**config.mk**
```make
export PLATFORM = asap7
export DESIGN_NAME = mem_dump_flat
export DESIGN_NICKNAME = d
export VERILOG_FILES = /design/src/rtl/mem_dump_pkg.sv /design/src/rtl/mem_dump_if.sv /design/src/rtl/mem_dump_addr_gen.sv /design/src/rtl/mem_dump.sv /design/src/flat_wrapper.sv
export SDC_FILE = /design/constraint.sdc
export NUM_CORES = 1
export LEC_CHECK = 0
export BUFFER_PORTS_ARGS = -buffer_cell BUFx4_ASAP7_75t_R
export CORE_ASPECT_RATIO = 0.75
export CORE_MARGIN = 1
export CORE_UTILIZATION = 45
export CORNER = WC
export CTS_BUF_LIST = BUFx2_ASAP7_75t_R BUFx4_ASAP7_75t_R BUFx8_ASAP7_75t_R
export CTS_CLUSTER_DIAMETER = 50
export DETAILED_ROUTE_END_ITERATION = 7
export PLACE_DENSITY = 0.74
export SYNTH_ARGS = -nofsm -noshare
export SYNTH_HDL_FRONTEND = slang
export SYNTH_HIERARCHICAL = 1
export SYNTH_MINIMUM_KEEP_SIZE = 0
export SYNTH_SLANG_ARGS = --single-unit
```
**constraint.sdc**
```tcl
# times in ps, capacitances in fF
create_clock -name clk -period 467 [get_ports clk]
set_clock_uncertainty 5 [all_clocks]
set_input_delay 23.35 -clock clk [delete_from_list [all_inputs] [get_ports clk]]
set_output_delay 23.35 -clock clk [all_outputs]
set_load 0.5 [all_outputs]
```
**src/rtl/mem_dump_pkg.sv**
```systemverilog
// mem_dump shared types: FSM state encoding and default widths.
// Defaults match the data RAM (8-bit word address, 32-bit words).
package mem_dump_pkg;

  localparam int ADDR_W_DEF = 8;
  localparam int DATA_W_DEF = 32;
  localparam int CNT_W_DEF  = 9;

  typedef enum logic [1:0] {
    IDLE = 2'd0,
    READ = 2'd1,
    SEND = 2'd2,
    FIN  = 2'd3
  } state_t;

endpackage

```
**src/rtl/mem_dump_if.sv**
```systemverilog
// Word stream from mem_dump to a monitor/UART/scoreboard.
// Ports: valid, ready, data, addr (source address), last.
interface mem_dump_if
  import mem_dump_pkg::*;
#(
  parameter int ADDR_W = ADDR_W_DEF,
  parameter int DATA_W = DATA_W_DEF
) ();

  logic              valid;
  logic              ready;
  logic [DATA_W-1:0] data;
  logic [ADDR_W-1:0] addr;
  logic              last;

  modport master (
    output valid, data, addr, last,
    input  ready
  );

  modport slave (
    input  valid, data, addr, last,
    output ready
  );

endinterface

```
**src/rtl/mem_dump_addr_gen.sv**
```systemverilog
// dump_addr_gen: word address and remaining-count counters.
// Ports: clk, rst, load (base/cnt), step (+1/-1), addr, last.
module dump_addr_gen #(
  parameter int ADDR_W = 8,
  parameter int CNT_W  = 9
) (
  input  logic              clk,
  input  logic              rst,
  input  logic              load,
  input  logic              step,
  input  logic [ADDR_W-1:0] base,
  input  logic [CNT_W-1:0]  cnt,
  output logic [ADDR_W-1:0] addr,
  output logic              last
);

  logic [CNT_W-1:0] remaining;

  always_ff @(posedge clk) begin
    if (rst) begin
      addr      <= '0;
      remaining <= '0;
    end else if (load) begin
      addr      <= base;
      remaining <= cnt;
    end else if (step) begin
      // address wraps naturally modulo 2^ADDR_W
      addr      <= addr + ADDR_W'(1);
      remaining <= remaining - CNT_W'(1);
    end
  end

  assign last = (remaining == CNT_W'(1));

endmodule

```
**src/rtl/mem_dump.sv**
```systemverilog
// mem_dump: reads word_cnt words from base_addr and streams them out,
// freezing the CPU meanwhile. Optional DUMP_CHECKSUM_EN adds checksum.
// Ports: clk, rst, start, base_addr, word_cnt, busy, cpu_freeze,
// rd_addr, rd_data, out (stream master), done [, checksum].
module mem_dump
  import mem_dump_pkg::*;
#(
  parameter int ADDR_W = ADDR_W_DEF,
  parameter int DATA_W = DATA_W_DEF,
  parameter int CNT_W  = CNT_W_DEF
) (
  input  logic              clk,
  input  logic              rst,
  input  logic              start,
  input  logic [ADDR_W-1:0] base_addr,
  input  logic [CNT_W-1:0]  word_cnt,
  output logic              busy,
  output logic              cpu_freeze,
  output logic [ADDR_W-1:0] rd_addr,
  input  logic [DATA_W-1:0] rd_data,
  mem_dump_if.master        out,
  output logic              done
`ifdef DUMP_CHECKSUM_EN
  ,
  output logic [DATA_W-1:0] checksum
`endif
);

  state_t state, nxt;

  logic              load;
  logic              step;
  logic [ADDR_W-1:0] ag_addr;
  logic              ag_last;

  logic              v_q;
  logic [DATA_W-1:0] d_q;
  logic [ADDR_W-1:0] a_q;
  logic              l_q;

  wire hs = v_q && out.ready;

  dump_addr_gen #(
    .ADDR_W(ADDR_W),
    .CNT_W (CNT_W)
  ) u_ag (
    .clk (clk),
    .rst (rst),
    .load(load),
    .step(step),
    .base(base_addr),
    .cnt (word_cnt),
    .addr(ag_addr),
    .last(ag_last)
  );

  always_ff @(posedge clk) begin
    if (rst) state <= IDLE;
    else     state <= nxt;
  end

  always_comb begin
    nxt  = state;
    load = 1'b0;
    step = 1'b0;
    unique case (state)
      IDLE: begin
        if (start) begin
          if (word_cnt != '0) begin
            load = 1'b1;
            nxt  = READ;
          end else begin
            nxt  = FIN;
          end
        end
      end
      READ: nxt = SEND;
      SEND: begin
        if (hs) begin
          step = 1'b1;
          nxt  = l_q ? FIN : READ;
        end
      end
      FIN:     nxt = IDLE;
      default: nxt = IDLE;
    endcase
  end

  always_ff @(posedge clk) begin
    if (rst) begin
      v_q <= 1'b0;
      d_q <= '0;
      a_q <= '0;
      l_q <= 1'b0;
    end else if (state == READ) begin
      v_q <= 1'b1;
      d_q <= rd_data;
      a_q <= ag_addr;
      l_q <= ag_last;
    end else if (step) begin
      v_q <= 1'b0;
    end
  end

`ifdef DUMP_CHECKSUM_EN
  always_ff @(posedge clk) begin
    if (rst)
      checksum <= '0;
    else if (state == IDLE && start)
      checksum <= '0;
    else if (step)
      checksum <= checksum + d_q;
  end
`endif

  assign out.valid  = v_q;
  assign out.data   = d_q;
  assign out.addr   = a_q;
  assign out.last   = l_q;
  assign rd_addr    = ag_addr;
  assign busy       = (state != IDLE);
  assign cpu_freeze = busy;
  assign done       = (state == FIN);

endmodule
```
**src/flat_wrapper.sv**
```systemverilog
// flat-port wrapper written by rule: the top's interface ports become plain ports
module mem_dump_flat import mem_dump_pkg::*;
#(
  parameter int ADDR_W = ADDR_W_DEF,
  parameter int DATA_W = DATA_W_DEF,
  parameter int CNT_W  = CNT_W_DEF
)
  (clk, rst, start, base_addr, word_cnt, busy, cpu_freeze, rd_addr, rd_data, done, out_valid, out_data, out_addr, out_last, out_ready);
  mem_dump_if #(.ADDR_W(ADDR_W), .DATA_W(DATA_W)) out_i ();
  input  logic clk;
  input  logic rst;
  input  logic start;
  input  logic [ADDR_W-1:0] base_addr;
  input  logic [CNT_W-1:0] word_cnt;
  output logic busy;
  output logic cpu_freeze;
  output logic [ADDR_W-1:0] rd_addr;
  input  logic [DATA_W-1:0] rd_data;
  output logic done;
  output wire logic [$bits(out_i.valid)-1:0] out_valid;
  output wire logic [$bits(out_i.data)-1:0] out_data;
  output wire logic [$bits(out_i.addr)-1:0] out_addr;
  output wire logic [$bits(out_i.last)-1:0] out_last;
  input wire logic [$bits(out_i.ready)-1:0] out_ready;
  assign out_valid = out_i.valid;
  assign out_data = out_i.data;
  assign out_addr = out_i.addr;
  assign out_last = out_i.last;
  assign out_i.ready = out_ready;
  mem_dump #(.ADDR_W(ADDR_W), .DATA_W(DATA_W), .CNT_W(CNT_W)) u_core (.clk(clk), .rst(rst), .start(start), .base_addr(base_addr), .word_cnt(word_cnt), .busy(busy), .cpu_freeze(cpu_freeze), .rd_addr(rd_addr), .rd_data(rd_data), .out(out_i), .done(done));
endmodule
```
Yosys cells after proc, flatten, opt, wreduce, memory -nomap -nowiden. Cells that the tools add are included.

$add $sub $neg: 2. Eq/ne operators: 6. Multiplexer cells: 16. Reduce and logical (&&, ||, !) cells: 7.

Operators by type and width (number): $mux 9 (2); $mux 8 (2); $eq 9x1->1 const B (1); $reduce_bool 9->1 (1); $sub 9x1->9 const B (1); $add 8x1->8 const B (1); $mux 2 (4); $pmux 2 s4 (1); $mux 1 (7); $reduce_bool 2->1 (3); $eq 2x2->1 const B (2); $eq 2x1->1 const B (1); $logic_not 2->1 (1); $ne 2x1->1 const B (1); $ne 2x2->1 const B (1); $reduce_and 2->1 (1); $logic_and 1x1->1 (1).

Register bits: 61. Input port bits: 53. Output and inout port bits: 53. Word-level logic and storage cells: 38.

Logic depth before layout (Yosys ltp). Gate-level depths: netlist (run 1).

Depth in word-level cells: 5. Mapped depth: 9. Mapped depth without buffers: 8.

Hierarchy. Netlist (run 1), hierarchy kept.

Modules (own cells, without submodules): mem_dump (instances 1, cells an instance 248, area each 33.374 sq um, sequential area each 12.830 sq um); dump_addr_gen (instances 1, cells an instance 122, area each 15.076 sq um, sequential area each 4.957 sq um).

Worst setup path before layout (run 1). No wires, ideal clock.

Path type: register to register. Start: register u_core.state[1]. End: register u_core.u_ag.remaining[6]. Library setup time: 26.8 ps. Arrival time: 455.9 ps. Required time: 435.2 ps. Slack: -20.8 ps. Cell stages (with the launch flop): 10. Buffers on the path: 3. Clock period less this slack: 487.8 ps. Cells stage by stage: DFFHQNx1 -> BUFx6f -> INVx2 -> AND4x2 -> BUFx6f -> AND5x2 -> AND3x2 -> XNOR2x1 -> OA211x2 -> BUFx6f.

Longest elaborated chain between the ends: 3. Elaborated cells on any way between the ends: 6. Those cells by class: 1 x eq/ne; 3 x mux; 2 x reduce/logical.

RTL lines: from (decl) (line mem_dump.sv:29) `state_t state, nxt;`; from (signal assigned) (line mem_dump.sv:59) `else state <= nxt;`; $eq 2x2->1 (line mem_dump.sv:66) `unique case (state)`; $mux 1 (line mem_dump.sv:66); named net u_core.step (line mem_dump.sv:32) `logic step;`; $reduce_bool 2->1 (no source line); to (signal assigned) (line mem_dump_addr_gen.sv:25) `remaining <= cnt;`; to (signal assigned) (line mem_dump_addr_gen.sv:29) `remaining <= remaining - CNT_W'(1);`; to (decl) (line mem_dump_addr_gen.sv:17) `logic [CNT_W-1:0] remaining;`.

The timed path passes the listed nets, and every way through them passes these cells. A chain may end at the register's enable or synchronous reset.

Final worst setup path (run 1). Ends and elaborated chain as after synthesis.

==> summary.txt, run 1 <==
Status -> completed
Pin count of the biggest net entering global routing -> 48
# rows -> 32
Final ANT Viol Nets -> 0
Sequential-to-total area share from yosys stat -> 36.7%
Final setup violation count -> 0
Biggest area consumer among synthesized cells -> DFFHQNx1
Gpl congestion -> 0.578
Total chip power -> 287 µW
Most numerous cell in the Yosys netlist -> DFFHQNx1
Leak -> 805 nW
Max Fclk -> 2.25 GHz
M4 wire length -> 125 µm
FF/Latch Area -> 17.8 µm²
Reg clk slew, reported paths -> 31 ps
Cells after Synth -> 370
Cell variety after synth -> 34
Wire per inst -> 1.82 µm
Initial DRC count -> 58
Layout area overhead -> 18.1%
Core area -> 103 µm²
CTS H-tree lvls -> 3
TritonCTS clock tree -> built
CTS root buffer -> BUFx4
Post-CTS setup buffer count -> 0
Final Instance Area -> 57.2 µm²
FILL cells -> 532
WL final -> 986 µm
Power per cell area -> 5020 mW/mm²
Synth top area share -> 36.7%
Ratio of cells with drive above 1 in the final layout -> 53.2%
Worst VDD drop -> 0.00145 V
DRC -> 0
CTS Buf Count -> 9
Critical path cell sequence -> INVx3 -> AND4x2 -> AND5x2 -> AND3x2 -> XNOR2x1 -> OA211x2
Critical Path Source Type -> flop
First-pass GRT wire length -> 1570 µm
Area of the multi-input gates -> 18.7 µm²
Final #Nets -> 526
Initial Utilization -> 47.0%
Mapped Area -> 48.4 µm²
Cts repair resizes -> 0
Tcrit/Tclk final -> 95.3%
DRT Pass-1 Iters -> 3
Vias in the first global route -> 3280
CP Capture Type -> flop
Vias -> 3491
Commonest cells in the netlist -> 61 x DFFHQNx1, 56 x INVx1, 53 x AO21x1
Minimum clock period -> 445 ps
Highest-delay cell along the critical path -> DFFHQNx2
DRT M2 WL -> 402 µm
# IOs -> 106
Chip height -> 11.0 µm
Diodes inserted -> 0
Hold Vio Cnt, Final -> 0
Syn Area/Cell -> 0.131 µm²
Yosys warnings -> 34
Clock network latency to the later pin of the worst-skew pair -> 88 ps
Die width -> 14.0 µm
Slew headroom -> 37.1%
Clk sink count -> 61
Maximum buffer depth of the clock tree -> 2
Non-filler cells, final -> 541
Fin Hold WS -> 4.43 ps
#FFs+latches synth -> 61
Least-Margin Pin Slew -> 201 ps
DP Area -> 52.3 µm²
Synth Net Count -> 423
Placed insts -> 477
Setup TNS -> 0 ps
Number of port buffers -> 105
WP data arrival -> 509 ps
Synth area leaders -> DFFHQNx1 37%, BUFx6f 14%, OA211x2 10%, AO21x1 9.6%, INVx1 5.1%
Max Fanout on Critical Path -> 8
Max-slew violation count -> 0
GRT Util Overall -> 7.99%
Classification of the worst-slack hold path -> input port to flop
Async S/R FF share, synth -> 0%
RSZ-0062 raised after global routing -> false
Via/cell ratio -> 6.45
Kind of critical path -> flop to flop
Data required time of the worst path -> 531 ps
Overflow after GRT -> 0
DR WL M3 -> 401 µm
Most used DFF post-synth -> DFFHQNx1
Maxcap violations -> 0
Post-DP HPWL -> 687 µm
Crit-path max cell delay -> 107 ps
Full die area -> 154 µm²
-- per-stage QoR --
| step | util [%] | setup WS (ps) |
|---|---|---|
| global route | 55.5 | 10.7 |
| finish | 55.5 | 22.0 |
| detailed placement | 50.8 | -2.40 |
| floorplan | - | -20.0 |
| global placement | 50.8 | 4.88 |
| CTS | 55.4 | 22.7 |
-- power by group --
| part | internal, mW | switching [mW] | total (mW) |
|---|---|---|---|
| clock | 0.0315 | 0.0428 | 0.0743 |
| sequential | 0.135 | 0.00486 | 0.140 |
| combinational | 0.0455 | 0.0271 | 0.0732 |
| total | 0.212 | 0.0747 | 0.287 |
-- what timing repair did --
action | 4_1_cts | 5_1_grt
hold buffers | 47 | 2
endpoints found under the hold margin | 45 | 2
setup endpoints to repair | 0 | 0
-- final cells by class --
class	count	share of cell area [%]
Clock buffer	10	1.73
Timing Repair Buffer	161	25.9
Multi-Input combinational cell	181	32.7
Inverter	59	4.71
Sequential cell	61	31.1
Tap cell	64	3.26
Clock inverter	5	0.586
-- final timing paths --
kind / startpoint / to / slack, ps / depth (start not counted)
min: word_cnt[8] / u_core/u_ag/remaining[8] / 4 / 4
max: u_core/state[1] / u_core/u_ag/remaining[6] / 22 / 6
min reg2reg: u_core/out.valid / u_core/out.valid / 105 / 2
max reg2reg: u_core/state[1] / u_core/u_ag/remaining[6] / 22 / 6
-- placed cells by master, fill, tap and decap left out --
cell type,n
AND2x2,12
INVx2,4
OA21x2,5
AO21x1,53
AOI21x1,7
OAI21x1,3
AND3x1,11
INVx3,2
NAND2x2,1
BUFx3,2
DFFHQNx2,1
OR3x1,7
OA211x2,43
INVx6,1
OR5x1,1
BUFx4,114
BUFx2,55
AND5x1,1
NOR2x1,4
NAND3x1,1
AND4x2,2
OR2x2,4
INVx1,56
OR4x1,5
XNOR2x2,5
DFFHQNx1,60
AND4x1,3
AO32x1,2
AND3x2,1
AND5x2,1
AOI211x1,1
INVx4,1
NAND2x1,6
XNOR2x1,2
-- metal layers --
metal / vias to the layer above / share of wire, % / GRT usage [%]
M1: 1398 / - / -
M2: 1804 / 41 / 18.8
M3: 226 / 41 / 12.9
M4: 61 / 13 / 4.48
M5: 2 / 5.7 / 3.53
M6: 0 / 0 / 0
M7: - / 0 / 0
-- sequential cells by signal, summed over array words and instances (netlist names) --
register and cells:
u_core/out.data 32, u_core/u_ag/remaining 9, u_core/out.addr 8, u_core/u_ag/addr 8, u_core/state 2, u_core/out.last 1
u_core/out.valid 1
-- cells by family (layout without fill, tap and decap cells) --
family / Yosys count / in the layout / synth area share [%]
XOR/XNOR: 7 / 7 / 2.38
flip-flops: 61 / 61 / 36.7
AND/OR/NAND/NOR: 60 / 60 / 12.0
buffers and inverters: 128 / 235 / 24.6
AO/OA/AOI/OAI: 114 / 114 / 24.2
-- critical path, delay by kind of cell, from the launching register on --
| kind | cells | cell delay (ps) |
|---|---|---|
| AOI/OAI and AO/OA | 1 | 44 |
| and+or+nand+nor | 3 | 214 |
| DFF | 1 | 107 |
| buffers and inverters | 1 | 18 |
| xor gates and xnor gates | 1 | 36 |
Power figures use the tool's default switching activity.
==> inputs of run 2 (changes only) <==
--- a/config.mk
+++ b/config.mk
@@ -13,9 +13,7 @@
 export CTS_BUF_LIST = BUFx2_ASAP7_75t_R BUFx4_ASAP7_75t_R BUFx8_ASAP7_75t_R
 export CTS_CLUSTER_DIAMETER = 50
 export DETAILED_ROUTE_END_ITERATION = 7
-export PLACE_DENSITY = 0.74
+export PLACE_DENSITY = 0.72
 export SYNTH_ARGS = -nofsm -noshare
 export SYNTH_HDL_FRONTEND = slang
-export SYNTH_HIERARCHICAL = 1
-export SYNTH_MINIMUM_KEEP_SIZE = 0
 export SYNTH_SLANG_ARGS = --single-unit
==> constraint.sdc (replaced) <==
# times in ps, capacitances in fF
create_clock -name clk -period 480 [get_ports clk]
set_clock_uncertainty 5 [all_clocks]
set_input_delay 24 -clock clk [delete_from_list [all_inputs] [get_ports clk]]
set_output_delay 24 -clock clk [all_outputs]
set_load 0.5 [all_outputs]
==> run 2 against run 1 <==
Power is 1.2% higher. Area after synthesis decreased by 7.0%. Utilization increased by 2.0 points. Synthesized cell count grew 2.4%. Critical endpoint is now u_core.u_ag.remaining[1]. Clock power increased by 9.4%. Non-clock buffer count is 38 lower. Worst setup slack improved by 45 ps. Sequential power barely moved.
==> summary.txt, run 2 <==
Status -> completed
Pin count of the biggest net entering global routing -> 36 (-25%)
Number of port buffers -> 105 (unchanged)
Total chip power -> 291 µW (+1.2%)
Final setup violation count -> 0 (unchanged)
Delay-heaviest family, CP -> simple AND/OR/NAND/NOR gates
Layout area overhead -> 22.8%
WP data arrival -> 479 ps (-30 ps)
Highest-delay cell along the critical path -> OR4x1
Path depth of the worst reg2reg path -> 6 (unchanged)
Max Fclk -> 2.42 GHz (+7.6%)
Commonest non-fill, non-tap cell in the layout -> BUFx4
Diodes inserted -> 0 (unchanged)
Hold path depth -> 4 (unchanged)
Cells after Synth -> 379 (+2.4%)
Chip height -> 10.7 µm (-2.9%)
CTS H-tree lvls -> 3 (unchanged)
Wire per inst -> 1.95 µm (+6.9%)
Biggest area consumer among synthesized cells -> DFFHQNx1
Via/cell ratio -> 6.77 (+4.9%)
Most used DFF post-synth -> DFFHQNx1
Async S/R FF share, synth -> 0% (unchanged)
Critical Path Source Type -> flop
Power per cell area -> 5250 mW/mm² (+4.7%)
Tcrit/Tclk final -> 86.1% (-9.2 points)
Maximum buffer depth of the clock tree -> 2 (unchanged)
Non-filler cells, final -> 510 (-5.7%)
CP Capture Type -> flop
Most frequent cells in the layout -> 114 x BUFx4, 60 x DFFHQNx1, 58 x INVx1
Mapped Area -> 45.1 µm² (-7.0%)
WL final -> 994 µm (+0.81%)
CTS root buffer -> BUFx4
Most numerous cell in the Yosys netlist -> BUFx2
Post-synthesis adder-cell area fraction -> 0% (unchanged)
Minimum clock period -> 413 ps (-31.6 ps)
Die width -> 13.6 µm (-3.0%)
Setup ws final -> 66.6 ps (+44.6 ps)
Core area -> 96.3 µm² (-6.6%)
Simple-gate share of the synthesized area -> 17.4% (+5.3 points)
Slew headroom -> 41.9% (+4.8 points)
Max-slew violation count -> 0 (unchanged)
Maxcap violations -> 0 (unchanged)
Clk sink count -> 61 (unchanged)
Final #Nets -> 497 (-5.5%)
Crit path buf inv count -> 2 (+1)
Compound-gate portion of the synthesized area -> 23.6% (-0.67 points)
Dpl ws -> 74.5 ps (+76.9 ps)
RSZ-0062 raised after global routing -> false
Yosys warnings -> 1 (-97%)
Syn Area/Cell -> 0.119 µm² (-9.2%)
Synth area leaders -> DFFHQNx1 39%, OA211x2 12%, BUFx2 11%, OR3x1 9.1%, INVx1 5.7%
#FFs+latches synth -> 61 (unchanged)
# IOs -> 106 (unchanged)
Least-Margin Pin Slew -> 186 ps (-15.5 ps)
Area of the multi-input gates -> 19.4 µm² (+3.7%)
Classification of the worst-slack hold path -> input port to flop
DRC -> 0 (unchanged)
# rows -> 31 (-3.1%)
Largest family of logic cells by synthesized area -> compound AO/OA/AOI/OAI gates
FILL cells -> 526 (-1.1%)
Crit-path max cell delay -> 101 ps (-6 ps)
Full die area -> 145 µm² (-5.9%)
XOR/XNOR Fraction of Synth Area -> 2.14% (-0.24 points)
Synth Net Count -> 432 (+2.1%)
Hold Vio Cnt, Final -> 0 (unchanged)
Cell variety after synth -> 26 (-24%)
Post-DP HPWL -> 716 µm (+4.2%)
DRT Pass-1 Iters -> 4 (+1)
Max Fanout on Critical Path -> 11 (+3)
Reg clk slew, reported paths -> 30 ps (about the same)
Vias in the first global route -> 3153 (-3.9%)
Stages on the worst setup path -> 6 (unchanged)
Max reg flops -> 32 (unchanged)
Worst VDD drop -> 0.00144 V (-0.30%)
Overflow after GRT -> 0 (unchanged)
Final ANT Viol Nets -> 0 (unchanged)
Gpl congestion -> 0.565 (-2.2%)
Sequential-to-total area share from yosys stat -> 39.5% (+2.8 points)
Vias -> 3452 (-1.1%)
Kind of critical path -> flop to flop
Commonest cells in the netlist -> 67 x BUFx2, 61 x DFFHQNx1, 59 x INVx1
Initial Utilization -> 46.8% (-0.18 points)
Clock network latency to the later pin of the worst-skew pair -> 89 ps (about the same)
First-pass GRT wire length -> 1530 µm (-2.2%)
Initial DRC count -> 65 (+12%)
Data required time of the worst path -> 545 ps (+15 ps)
TritonCTS clock tree -> built
Ratio of cells with drive above 1 in the final layout -> 48.9% (-4.4 points)
CTS Buf Count -> 9 (unchanged)
Critical path cell sequence -> INVx1 -> OR4x1 -> OR3x1 -> OA211x2 -> AOI21x1 -> BUFx2
FF/Latch Area -> 17.8 µm² (unchanged)
Setup TNS -> 0 ps (unchanged)
Leak -> 775 nW (-3.8%)
Synth top area share -> 39.5% (+2.8 points)
Placed insts -> 485 (+1.7%)
GRT Util Overall -> 8.46% (+0.47 points)
[run 2: cell types whose count changed after synthesis, moves of 3 or more]
cell,previous run,this run
INVx1,56,59
OAI21x1,3,0
AND2x2,12,6
BUFx2,15,67
AO21x1,53,14
OA211x2,43,46
BUFx6f,46,2
AND3x1,11,8
BUFx12f,4,0
OA21x2,5,14
OR3x1,7,47
AO32x1,2,6
NOR2x1,4,8
[run 2: tightest hold or removal path, delay by kind of cell]
family                 cells  cell delay (ps)
buffers and inverters      2               62
AO/OA/AOI/OAI              2               34
[run 2: kinds of logic after synthesis]
family	count (synthesis)
XOR/XNOR	6
AND/OR/NAND/NOR	88
buffers and inverters	130
flip-flops	61
AO/OA/AOI/OAI	94
[run 2: repair_timing]
item,in CTS,in global routing
gates resized for setup,0,0
hold endpoints to repair,7,2
hold buffers,8,2
setup buffers,0,0
[run 2: area by class of cell]
type                    instances  share of cell area, %
well taps                      62                   3.27
clock buffers                  11                   2.29
flip-flops and latches         61                   32.2
repair buffers                123                   21.8
multi-input cells             188                   35.1
clock inverters                 4                  0.501
inverters                      61                   4.90
[run 2: metal layers]
metal	track usage, %	vias up	routed length (µm)
M5	3.34	0	54
M2	21.0	1759	406
M1	-	1371	-
M4	3.99	56	133
M3	13.6	266	400
M6	0	0	0
M7	0	-	0
[run 2: worst paths after layout]
check,startpoint,end,slack (ps)
setup reg to reg,u_core.state[0],u_core.u_ag.remaining[1],67
hold / removal,word_cnt[2],u_core.u_ag.remaining[2],6
setup / recovery,u_core.state[0],u_core.u_ag.remaining[1],67
hold reg to reg,u_core.u_ag.remaining[6],u_core.u_ag.remaining[6],109
[run 2: through the flow]
| step | hold slack (ps) | area, µm² | utilization [%] |
|---|---|---|---|
| floorplan | 29.2 | 45.1 | - |
| global placement | 63.9 | 53.1 | 55.1 |
| detailed placement | 64.4 | 53.1 | 55.1 |
| CTS | 0.223 | 55.2 | 57.3 |
| global route | 0.0923 | 55.3 | 57.5 |
| finish | 5.70 | 55.3 | 57.5 |
[run 2: power by group]
group,internal [mW],total [mW],switching [mW]
Clock,0.0395,0.0813,0.0417
Sequential,0.132,0.138,0.00565
Combinational,0.0435,0.0714,0.0274
Total,0.215,0.291,0.0748
